<file path="config.mk">
export PLATFORM = asap7
export DESIGN_NAME = spi_controller
export DESIGN_NICKNAME = d
export VERILOG_FILES = /design/src/rtl/spi_controller.sv
export SDC_FILE = /design/constraint.sdc
export NUM_CORES = 1
export LEC_CHECK = 0
export BUFFER_PORTS_ARGS = -buffer_cell BUFx4_ASAP7_75t_R
export CORE_MARGIN = 2.5
export CORE_UTILIZATION = 58
export CORNER = BC
export DETAILED_ROUTE_END_ITERATION = 10
export PLACE_DENSITY = 0.82
export REMOVE_ABC_BUFFERS = 1
export SYNTH_ARGS = -nofsm -noshare
export SYNTH_HDL_FRONTEND = slang
export SYNTH_SLANG_ARGS = --single-unit
</file>
<file path="constraint.sdc">
# times in ps, capacitances in fF
create_clock -name clk -period 240 [get_ports clk]
set_input_delay 0 -clock clk [delete_from_list [all_inputs] [get_ports clk]]
set_output_delay 0 -clock clk [all_outputs]
set_load 0.5 [all_outputs]
</file>
<file path="src/rtl/spi_controller.sv">
// SPI mode-0 initiator: MSB first, one byte per accepted start, CS_N held across bytes until 'last'.
// Define SPI_MISO_SYNC_EN to pass MISO through a 2-flop synchronizer (requires HALF_PERIOD >= 3).
module spi_controller #(
  parameter int unsigned HALF_PERIOD = 2
) (
  input  logic       clk,
  input  logic       rst_n,
  input  logic       start,
  input  logic [7:0] tx_data,
  input  logic       last,
  output logic       ready,
  output logic       done,
  output logic [7:0] rx_data,
  output logic       spi_cs_n,
  output logic       spi_sck,
  output logic       spi_mosi,
  input  logic       spi_miso
);

  localparam int unsigned CntW = $clog2(HALF_PERIOD + 1);
  localparam logic [CntW-1:0] HpLast = CntW'(HALF_PERIOD - 1);

  typedef enum logic [2:0] {StIdle, StLead, StXfer, StTrail, StGap} state_e;

  state_e          state_q;
  logic [CntW-1:0] hp_cnt_q;
  logic [2:0]      bit_cnt_q;
  logic [7:0]      tx_sr_q;
  logic [7:0]      rx_sr_q;
  logic            last_q;
  logic            miso_s;
  logic            accept;
  logic            hp_end;

  if (HALF_PERIOD < 1) begin : g_hp_chk
    $error("spi_controller: HALF_PERIOD must be >= 1");
  end

`ifdef SPI_MISO_SYNC_EN
  if (HALF_PERIOD < 3) begin : g_sync_chk
    $error("spi_controller: HALF_PERIOD must be >= 3 with SPI_MISO_SYNC_EN");
  end

  localparam bit SampleOnFall = 1'b1;
  logic [1:0] miso_sync_q;

  always_ff @(posedge clk or negedge rst_n) begin
    if (!rst_n) begin
      miso_sync_q <= 2'b00;
    end else begin
      miso_sync_q <= {miso_sync_q[0], spi_miso};
    end
  end

  assign miso_s = miso_sync_q[1];
`else
  localparam bit SampleOnFall = 1'b0;
  assign miso_s = spi_miso;
`endif

  // The done cycle is already spent in GAP, so it must not look ready yet.
  assign ready  = (state_q == StIdle) || ((state_q == StGap) && !done);
  assign accept = start && ready;
  assign hp_end = (hp_cnt_q == HpLast);

  always_ff @(posedge clk or negedge rst_n) begin
    if (!rst_n) begin
      state_q   <= StIdle;
      hp_cnt_q  <= '0;
      bit_cnt_q <= 3'd0;
      tx_sr_q   <= 8'h00;
      rx_sr_q   <= 8'h00;
      last_q    <= 1'b0;
      done      <= 1'b0;
      rx_data   <= 8'h00;
      spi_cs_n  <= 1'b1;
      spi_sck   <= 1'b0;
      spi_mosi  <= 1'b0;
    end else begin
      done <= 1'b0;
      case (state_q)
        StIdle, StGap: begin
          if (accept) begin
            tx_sr_q  <= tx_data;
            last_q   <= last;
            spi_mosi <= tx_data[7];
            spi_cs_n <= 1'b0;
            hp_cnt_q <= '0;
            state_q  <= StLead;
          end
        end
        StLead: begin
          if (hp_end) begin
            hp_cnt_q  <= '0;
            bit_cnt_q <= 3'd0;
            spi_sck   <= 1'b1;
            if (!SampleOnFall) rx_sr_q <= {rx_sr_q[6:0], miso_s};
            state_q   <= StXfer;
          end else begin
            hp_cnt_q <= hp_cnt_q + 1'b1;
          end
        end
        StXfer: begin
          if (!hp_end) begin
            hp_cnt_q <= hp_cnt_q + 1'b1;
          end else begin
            hp_cnt_q <= '0;
            if (spi_sck) begin
              spi_sck <= 1'b0;
              if (SampleOnFall) rx_sr_q <= {rx_sr_q[6:0], miso_s};
              // After the 8th fall mosi keeps bit 0 rather than shifting in filler.
              if (bit_cnt_q != 3'd7) begin
                tx_sr_q  <= {tx_sr_q[6:0], 1'b0};
                spi_mosi <= tx_sr_q[6];
              end
            end else if (bit_cnt_q == 3'd7) begin
              done    <= 1'b1;
              rx_data <= rx_sr_q;
              state_q <= last_q ? StTrail : StGap;
            end else begin
              bit_cnt_q <= bit_cnt_q + 3'd1;
              spi_sck   <= 1'b1;
              if (!SampleOnFall) rx_sr_q <= {rx_sr_q[6:0], miso_s};
            end
          end
        end
        StTrail: begin
          if (hp_end) begin
            hp_cnt_q <= '0;
            spi_cs_n <= 1'b1;
            spi_mosi <= 1'b0;
            state_q  <= StIdle;
          end else begin
            hp_cnt_q <= hp_cnt_q + 1'b1;
          end
        end
        default: state_q <= StIdle;
      endcase
    end
  end

endmodule
</file>
== Word level (Yosys, flattened, before mapping) ==
Index checks and enable logic that the tools add are counted.
Cells by class
  mux-type cells: 42
  eq/ne operators: 16
  add/sub/neg operators: 2
  reductions and logical operators: 21
  bitwise gates (word level): 1
Operator list (count)
  8-bit two-way mux: 4
  3-bit two-way mux: 10
  7-bit two-way mux: 4
  2-bit != test, second input constant: 9
  8-bit case mux with 2 select lines: 1
  1-bit two-way mux: 14
  7-bit case mux with 2 select lines: 1
  3-bit case mux with 4 select lines: 1
  6-bit AND reduction: 2
  5-bit AND reduction: 2
  2-bit nonzero test: 4
  3-bit by 2-bit == test with 1-bit output, second input constant: 2
  3-bit == test, second input constant: 2
  3-bit case mux with 2 select lines: 1
  3-bit AND reduction: 2
  2-bit two-way mux: 2
  1-bit case mux with 2 select lines: 2
  2-bit case mux with 2 select lines: 1
  2-bit AND reduction: 2
  4-bit AND reduction: 1
  3-bit by 1-bit adder with 3-bit output, second input constant: 1
  3-bit by 1-bit == test with 1-bit output, second input constant: 1
  3-bit zero test: 1
  3-bit != test, second input constant: 1
  other kinds (10): 11
Storage, ports and cells
  bits in registers: 36
  word-level logic and storage cells: 93
  bits of input ports: 13

== Logic depth before layout (Yosys ltp) ==
Gate-level depths: netlist of run 1.
  depth after elaboration: 6
  mapped depth: 7

== Worst setup path before layout of run 1 ==
OpenSTA, ideal clock, no wires.
  kind: reg-to-reg
  start: register state_q[0]
  end: register tx_sr_q[1]
  data arrival time: 160.5 ps
  cell stages (with the launch flop): 6
  clock period less this slack: 175.1 ps
  slack: 64.9 ps
  cells stage by stage: DFFASRHQNx1 INVx1 OR3x1 BUFx4f OAI21x1 AO21x2
Between the ends
  longest elaborated chain between the ends: 6
Ends and longest elaborated chain
  start: declaration: line 25  | state_e state_q;
  start signal: assignment: line 68  | state_q <= StIdle;
  start signal: assignment: line 89  | state_q <= StLead;
  start signal: assignment: line 98  | state_q <= StXfer;
  3-bit == test: line 62, 81
  1-bit logical AND: line 62  | assign ready = (state_q == StIdle) || ((state_q == StGap) && !done);
  1-bit logical OR: line 62
  1-bit logical AND: line 63  | assign accept = start && ready;
  2-bit != test (no line)
  5-bit AND reduction (no line)
  end signal: assignment: line 84  | tx_sr_q <= tx_data;
  end signal: assignment: line 113  | tx_sr_q <= {tx_sr_q[6:0], 1'b0};
  end: declaration: line 28  | logic [7:0] tx_sr_q;
Parallel ways exist; a longest one is shown, timed or not.
A chain may end at the register's enable or synchronous reset.

== Worst setup path in the final report of run 1 ==
  start: register bit_cnt_q[1]
  end: register rx_data[0]
Between the ends
  longest elaborated chain between the ends: 2
Ends and longest elaborated chain
  start: declaration: line 27  | logic [2:0] bit_cnt_q;
  start signal: assignment: line 121  | bit_cnt_q <= bit_cnt_q + 3'd1;
  3-bit == test: line 116  | end else if (bit_cnt_q == 3'd7) begin
  4-bit AND reduction (no line)
  end signal: assignment: line 118  | rx_data <= rx_sr_q;
  end: declaration: line 13  | output logic [7:0] rx_data,
No other way between the ends.

==> results.py, run 1 <==
metrics = {
    "outcome": {
        "status": "finished clean",
    },
    "routing": {
        "wl_m2_um": 216,
        "drt_iter0_drc": 87,
        "routed_wl_um": 605,
        "route.detailed.drc": 0,
        "m3WireLength_um": 299,
        "via_count": 2296,
        "wl_m4_um": 66,
        "wl_per_cell_um": 1.80,
        "antenna_left": 0,
        "dr.pass1.iters": 4,
        "viasPerCell": 6.83,
    },
    "grt": {
        "grt_start_max_net_pins": 37,
        "grt_pass1_vias": 2005,
        "track_usage": 0.0501,
        "grt_overflow": 0,
        "grt_pass1_wl_um": 987,
    },
    "hold_path": {
        "hold_path_class": "input pin to asynchronous set/reset pin",
    },
    "clocking": {
        "cts-root-buf": "BUFx2",
        "cts.clk_slew.worst_paths_ps": 25,
        "cts.sinks": 36,
        "hold_buffers": 19,
        "cts_buffers": 5,
        "cts_post_setup_buffers_inserted": 0,
        "ctsResizeCount": 0,
        "clk_latency_ps": 39,
        "h-tree-depth": 2,
        "clock_path_buffers": 2,
        "cts_tree": "done",
    },
    "floorplanning": {
        "chipWidth_um": 12.2,
        "io_pins": 26,
        "die_h_um": 12.2,
        "core_um2": 48.1,
        "die_area_um2": 148,
        "rows": 25,
        "start_util": 0.619,
    },
    "setup_path": {
        "crit_fanout": 12,
        "rrSetupSlack_ps": 27,
        "r2r_cells": 4,
        "r2r-start": "bit_cnt_q[1]",
        "cp.required_ps": 266,
        "path_class": "register to register",
        "r2r-end": "rx_data[0]",
        "startpoint": "bit_cnt_q[1]",
        "cp-end-kind": "register",
        "crit_path_start_kind": "register",
        "critPathCapture": "rx_data[0]",
        "arrival_ps": 239,
    },
    "timing": {
        "tns_ps": 0,
        "min_period_ps": 213,
        "grt_setup_unrepaired": "false",
        "finalCritPeriodShare": 0.888,
        "drv_slew": 0,
        "maxSlewHeadroom": 0.617,
        "finalHoldViolations": 0,
        "max_slew.worst_pin.slew_ps": 123,
        "setup_violations": 0,
        "finalClockSkew_ps": 3.64,
        "fmax_mhz": 4690,
    },
    "synthesis": {
        "synth-async-reset-ratio": 1.00,
        "synth-main-ff-cell": "DFFASRHQNx1",
        "syn_area_per_cell_um2": 0.144,
        "syn_inst": 207,
        "ys_seq_elements": 36,
        "yosys_warnings": 1,
        "yosysSeqAreaShare": 0.458,
        "syn_area_um2": 29.8,
        "synthDistinctLibCells": 31,
    },
    "cells_and_area": {
        "regArea_um2": 13.6,
        "drive_gt1_frac": 0.343,
        "syn2layout_area_growth_pct": 22.5,
        "final_nets": 298,
        "num_antenna_cells": 0,
        "fin_cells": 336,
        "multiInputGateArea_um2": 13.1,
        "nFillCells": 241,
    },
    "power": {
        "p_per_area_nw_per_um2": 34200,
        "p_leak_nw": 17.1,
        "peakVddDrop_mv": 7.08,
        "totalPowerFinal_mw": 1.25,
    },
    "placed_design": {
        "dp.cells": 307,
        "hpwl_um": 437,
        "port_buffers": 25,
        "place.gp.congestion": 0.523,
    },
    "flow_run": {
        "maxCapViolations": 0,
    },
}
synthesized netlist by cell type (2+ instances only):
master / instances / area share
AND5x1: 2 / 0.0078
AND4x1: 11 / 0.038
OR3x1: 3 / 0.0088
INVx1: 30 / 0.044
AOI21x1: 18 / 0.070
AND2x2: 4 / 0.012
NAND2x1: 4 / 0.012
AO21x1: 15 / 0.044
BUFx2: 4 / 0.0098
OR2x2: 3 / 0.0088
OR4x1: 3 / 0.010
OAI21x1: 9 / 0.035
OA211x2: 17 / 0.067
DFFASRHQNx1: 36 / 0.46
BUFx3: 6 / 0.018
BUFx4f: 2 / 0.0078
AO21x2: 6 / 0.021
NOR3x1: 2 / 0.011
BUFx6f: 4 / 0.020
OA21x2: 6 / 0.021
AND3x1: 12 / 0.035
registers in the layout, indices dropped and copies added, names as in the netlist:
name,count
state_q,3
rx_data,8
spi_sck,1
rx_sr_q,8
bit_cnt_q,3
hp_cnt_q,2
spi_mosi,1
done,1
last_q,1
tx_sr_q,7
spi_cs_n,1
stage by stage:
step,utilization,setup WS (ps),hold WS [ps],area (um2)
after floorplan,-,9.27,-25.8,29.7
after global placement,0.712,36.8,13.6,34.2
after detailed placement,0.712,31.4,13.3,34.2
after CTS,0.756,26.3,0.119,36.4
after global routing,0.759,20.1,2.81,36.5
final,0.759,26.9,2.02,36.5
layout make-up:
class / instances / area share
inverter: 31 / 0.0379
multi-input combinational: 123 / 0.359
timing repair buffer: 52 / 0.126
clock inverter: 1 / 0.00200
tie: 36 / 0.0431
tap: 50 / 0.0399
clock buffer: 7 / 0.0184
sequential: 36 / 0.374
worst max-delay path, cell delays in order, from the launching register on:
cell and delay (ps):
DFFASRHQNx1 62, NOR3x1 23, AND4x1 38, NAND2x1 48
OA21x2 26
logic make-up (layout without fill, tap and decap cells):
logic type	count (synthesis)	count (layout)	synth area share
flip-flops	36	36	0.458
AND/OR/NAND/NOR	47	47	0.155
buffers and inverters	47	91	0.101
AO/OA/AOI/OAI	76	76	0.285
other	1	36	0.00147
worst min path at each step:
stage               startpoint          to
floorplan                rst_n    spi_cs_n
global placement         rst_n  rx_sr_q[2]
detailed placement       rst_n  rx_sr_q[1]
CTS                 tx_data[7]    spi_mosi
global route        tx_data[3]  tx_sr_q[3]
finish                   rst_n  rx_sr_q[1]
power by group:
group | leakage [nW] | switching [mW] | internal [mW] | total, mW
sequential | 4.08 | 0.0907 | 0.346 | 0.437
combinational | 12.5 | 0.338 | 0.332 | 0.670
clock | 0.538 | 0.0773 | 0.0637 | 0.141
metal layers:
layer / part of all wire / track usage / vias up
M7: 0 / 0 / -
M4: 0.11 / 0.0178 / 23
M2: 0.36 / 0.118 / 1254
M1: - / - / 846
M5: 0.036 / 0.0152 / 0
M3: 0.49 / 0.0936 / 173
M6: 0 / 0 / 0
placed cells by master, fill, tap and decap left out:
cell and instances:
DFFASRHQNx1 36, TIEHIx1 36, INVx1 30, BUFx2 27, BUFx4 25, AOI21x1 18, OA211x2 17, AO21x1 15
AND3x1 12, AND4x1 11, OAI21x1 9, OA21x2 6, AO21x2 6, BUFx3 6, NAND2x1 4, AND2x2 4
OR3x1 3, OR4x1 3, OR2x2 3, NOR3x1 2, INVx3 2, AND5x1 2, OR5x1 1, AO221x1 1
AOI22x1 1, NAND2x2 1, OAI22x1 1, AOI211x1 1, AOI221x1 1, NOR2x1 1, BUFx12 1
Power figures use the tool's default switching activity.
==> inputs of run 2 (changes only) <==
- CORE_MARGIN: 2.5 -> default
==> results.py, run 2 (synthesized netlist as in run 1, its figures left out) <==
metrics = {
    "outcome": {
        "status": "finished clean",
    },
    "setup_path": {
        "r2r-start": "state_q[0]",
        "cp.required_ps": 266,
        "arrival_ps": 229,
        "path_class": "register to register",
        "rrSetupSlack_ps": 38,
        "crit_fanout": 13,
        "cp-end-kind": "register",
        "crit_path_start_kind": "register",
        "r2r_cells": 6,
        "r2r-end": "tx_sr_q[0]",
    },
    "timing": {
        "finalClockSkew_ps": 2.91,
        "grt_setup_unrepaired": "false",
        "setup_violations": 0,
        "finalHoldViolations": 0,
        "maxSlewHeadroom": 0.628,
        "min_period_ps": 202,
        "fmax_mhz": 4940,
        "max_slew.worst_pin.slew_ps": 119,
        "drv_slew": 0,
        "tns_ps": 0,
        "finalCritPeriodShare": 0.844,
        "layout_setup_ws_ps": 37.5,
    },
    "clocking": {
        "h-tree-depth": 2,
        "cts.clk_slew.worst_paths_ps": 25,
        "cts.sinks": 36,
        "cts-root-buf": "BUFx2",
        "clock_path_buffers": 2,
        "clk_latency_ps": 38,
        "cts_buffers": 5,
        "ctsResizeCount": 0,
        "cts_tree": "done",
    },
    "grt": {
        "grt_overflow": 0,
        "grt_pass1_vias": 1996,
        "track_usage": 0.0824,
        "grt_pass1_wl_um": 913,
        "grt_start_max_net_pins": 37,
    },
    "floorplanning": {
        "die_h_um": 9.17,
        "io_pins": 26,
        "core_um2": 50.0,
        "start_util": 0.596,
        "rows": 26,
        "chipWidth_um": 9.17,
        "die_area_um2": 84.1,
    },
    "cells_and_area": {
        "drive_gt1_frac": 0.352,
        "fin_cells": 342,
        "final_nets": 302,
        "reg_top3": "rx_data: 8 flops, rx_sr_q: 8 flops, tx_sr_q: 7 flops",
        "num_antenna_cells": 0,
        "layout_common_cells": "DFFASRHQNx1, TIEHIx1, INVx1",
        "syn2layout_area_growth_pct": 24.2,
    },
    "power": {
        "p_seq_frac": 0.336,
        "p_switching_mw": 0.502,
        "switching_share": 0.397,
        "clkPwrFrac": 0.115,
        "peakVddDrop_mv": 7.38,
        "p_leak_nw": 17.5,
        "totalPowerFinal_mw": 1.26,
        "p_per_area_nw_per_um2": 34200,
        "internal_power_mw": 0.762,
        "power_frac_comb": 0.549,
    },
    "routing": {
        "dr.pass1.iters": 4,
        "wl_m4_um": 51,
        "drt_iter0_drc": 55,
        "via_count": 2227,
        "viasPerCell": 6.51,
        "antenna_left": 0,
        "wl_per_cell_um": 1.57,
        "route.detailed.drc": 0,
        "m3WireLength_um": 253,
        "wl_m2_um": 210,
        "routed_wl_um": 536,
    },
    "placed_design": {
        "dp.cells": 313,
        "hpwl_um": 368,
        "place.gp.congestion": 0.583,
        "place_ws_ps": 48.0,
        "port_buffers": 25,
    },
    "hold_path": {
        "hold_path_class": "input pin to register",
        "hp-start": "tx_data[6]",
        "worstHoldEndpoint": "tx_sr_q[6]",
        "hold_depth": 4,
    },
    "flow_run": {
        "maxCapViolations": 0,
    },
}
==> run 2: worst max-delay path, stage by stage (launching register included) <==
cell,delay (ps)
DFFASRHQNx1,51
BUFx3,25
OA211x2,36
NAND2x2,19
OAI21x1,25
OAI22x1,15
BUFx2,16
==> run 2: area by class of cell <==
| type | count | area (um2) |
|---|---|---|
| Timing Repair Buffer | 56 | 5.02 |
| Tie cell | 36 | 1.57 |
| Fill cell | 246 | 13.0 |
| Clock buffer | 7 | 0.714 |
| Multi-Input combinational cell | 123 | 13.1 |
| Sequential cell | 36 | 13.6 |
| Inverter | 31 | 1.39 |
| Clock inverter | 1 | 0.0729 |
| Tap cell | 52 | 1.52 |
==> run 2: metrics by stage <==
step	instance area, um2	utilization	hold WS, ps
2_1_floorplan	29.7	-	-25.8
3_3_place_gp	34.7	0.693	13.3
3_5_place_dp	34.7	0.693	13.4
4_1_cts	37.0	0.740	3.07
5_1_grt	37.0	0.740	3.53
6_report	37.0	0.740	3.39
==> run 2: worst max path at each step <==
stage / cells past startpoint / slack [ps] / endpoint / start
floorplan: 4 / 9 / rx_data[0] / state_q[1]
global placement: 4 / 47 / tx_sr_q[2] / bit_cnt_q[1]
detailed placement: 5 / 48 / rx_sr_q[0] / state_q[2]
CTS: 6 / 42 / tx_sr_q[0] / state_q[0]
global route: 6 / 35 / tx_sr_q[0] / state_q[0]
finish: 6 / 38 / tx_sr_q[0] / state_q[0]
==> run 2: routing by layer <==
metal  track usage  part of all wire
M2           0.196              0.39
M3           0.151              0.47
M4          0.0283             0.095
M5          0.0300             0.039
M6               0                 0
M7               0                 0
==> run 2: power by group through the flow <==
| stage | registers, mW | clock network, mW | logic (mW) |
|---|---|---|---|
| 6_report | 0.425 | 0.145 | 0.694 |
| 5_1_grt | 0.432 | 0.151 | 0.725 |
| 4_1_cts | 0.424 | 0.146 | 0.691 |
| 3_5_place_dp | 0.431 | 0 | 0.674 |
| 3_3_place_gp | 0.430 | 0 | 0.670 |
| 2_1_floorplan | 0.443 | 0 | 0.490 |
==> run 2: what timing repair did <==
| item | 4_1_cts | 5_1_grt |
|---|---|---|
| setup buffers | 0 | 0 |
| endpoints found under the setup margin | 0 | 0 |
| hold buffers | 21 | 0 |
| endpoints found under the hold margin | 48 | 0 |
==> inputs of run 3 (changes only) <==
- clock period: 240 -> 190 ps (I/O delays scaled with it)
==> results.py, run 3 (synthesized netlist as in run 1, its figures left out) <==
metrics = {
    "clocking": {
        "ctsResizeCount": 0,
        "cts.sinks": 36,
        "h-tree-depth": 2,
        "hold_buffers": 18,
        "cts-root-buf": "BUFx2",
        "cts_post_setup_buffers_inserted": 0,
        "cts.clk_slew.worst_paths_ps": 27,
        "cts_buffers": 5,
        "clock_path_buffers": 2,
        "cts_tree": "done",
        "clk_latency_ps": 40,
    },
    "cells_and_area": {
        "design_area_um2": 37.4,
        "reg_top3": "rx_data: 8 flops, rx_sr_q: 8 flops, tx_sr_q: 7 flops",
        "syn2layout_area_growth_pct": 25.5,
        "layout_common_cells": "DFFASRHQNx1, TIEHIx1, INVx1",
        "num_antenna_cells": 0,
        "final_nets": 307,
        "drive_gt1_frac": 0.363,
        "fin_cells": 347,
    },
    "routing": {
        "wl_m4_um": 74,
        "route.detailed.drc": 0,
        "top_layer_used": "M5",
        "via_count": 2281,
        "drt_iter0_drc": 67,
        "routed_wl_um": 572,
        "m3WireLength_um": 268,
        "antenna_left": 0,
        "wl_m2_um": 201,
        "wl_per_cell_um": 1.65,
        "dr.pass1.iters": 2,
        "viasPerCell": 6.57,
    },
    "setup_path": {
        "cp.required_ps": 217,
        "cp-end-kind": "register",
        "startpoint": "state_q[2]",
        "path_class": "register to register",
        "cpPeakStageDelay_ps": 63,
        "rrSetupSlack_ps": 6,
        "cp_slowest_cell": "DFFASRHQNx1",
        "r2r_cells": 3,
        "crit_path_start_kind": "register",
        "r2r-start": "state_q[2]",
        "arrival_ps": 211,
        "crit_fanout": 11,
        "path_cells": "AND3x1, OAI21x1, AO21x1",
    },
    "timing": {
        "maxSlewHeadroom": 0.632,
        "finalClockSkew_ps": 3.95,
        "finalCritPeriodShare": 0.970,
        "finalHoldViolations": 0,
        "max_slew.worst_pin.slew_ps": 118,
        "grt_setup_unrepaired": "false",
        "fmax_mhz": 5420,
        "min_period_ps": 184,
        "drv_slew": 0,
        "setup_violations": 0,
    },
    "placed_design": {
        "port_buffers": 25,
        "hpwl_um": 409,
        "place_area_um2": 35.5,
        "place.gp.congestion": 0.534,
        "dp.cells": 321,
    },
    "floorplanning": {
        "die_area_um2": 84.1,
        "die_h_um": 9.17,
        "chipWidth_um": 9.17,
        "start_util": 0.596,
        "rows": 26,
        "core_um2": 50.0,
        "io_pins": 26,
    },
    "grt": {
        "grt_pass1_wl_um": 958,
        "grt_pass1_vias": 2107,
        "grt_start_max_net_pins": 37,
        "grt_overflow": 0,
        "track_usage": 0.0873,
    },
    "power": {
        "peakVddDrop_mv": 9.53,
        "p_seq_frac": 0.335,
        "power_frac_comb": 0.572,
        "internal_power_mw": 0.952,
        "switching_share": 0.406,
        "p_per_area_nw_per_um2": 42800,
        "clkPwrFrac": 0.092,
        "p_leak_nw": 18.2,
        "p_switching_mw": 0.649,
    },
    "flow_run": {
        "maxCapViolations": 0,
    },
    "hold_path": {
        "hold_depth": 4,
        "hold_path_class": "input pin to register",
        "hp-start": "start",
    },
    "outcome": {
        "status": "finished clean",
    },
}
-- run 3: final timing paths --
path                                   end
worst max-delay path            rx_sr_q[0]
worst min-delay path            tx_sr_q[0]
worst max register to register  rx_sr_q[0]
worst min register to register    spi_cs_n
max in group asynchronous         spi_cs_n
min in group asynchronous       tx_sr_q[4]
-- run 3: layout make-up --
cell class / instances / area, um2
Clock inverter: 3 / 0.219
Tie cell: 36 / 1.57
Tap cell: 52 / 1.52
Sequential cell: 36 / 13.6
Timing Repair Buffer: 61 / 5.61
Multi-Input combinational cell: 123 / 13.1
Fill cell: 293 / 12.6
Inverter: 31 / 1.39
Clock buffer: 5 / 0.365
-- run 3: power by group through the flow --
stage	clock network [mW]	registers [mW]	logic [mW]
after floorplan	0	0.560	0.619
after global placement	0	0.545	0.893
after detailed placement	0	0.547	0.903
after CTS	0.148	0.538	0.914
after global routing	0.155	0.547	0.955
final	0.148	0.537	0.916
-- run 3: per-layer routing --
metal / GRT usage / vias up
M1: - / 864
M2: 0.198 / 1215
M3: 0.170 / 177
M4: 0.0235 / 25
M5: 0.0360 / 0
M6: 0 / 0
M7: 0 / -
-- run 3: critical path, delay by kind of cell (launching register included) --
| kind | cells | cell delay (ps) |
|---|---|---|
| AOI/OAI and AO/OA | 2 | 68 |
| and+or+nand+nor | 1 | 39 |
| DFF | 1 | 63 |
-- run 3: stage by stage --
stage | TNS, ps | worst slack [ps] | utilization | hold slack, ps | power, mW
2_1_floorplan | -695 | -40.7 | - | -25.8 | 1.18
3_3_place_gp | 0 | 15.2 | 0.710 | 12.6 | 1.44
3_5_place_dp | 0 | 11.7 | 0.710 | 12.8 | 1.45
4_1_cts | 0 | 8.07 | 0.748 | 0.304 | 1.60
5_1_grt | 0 | 0.761 | 0.748 | 1.03 | 1.66
6_report | 0 | 5.65 | 0.748 | 0.732 | 1.60
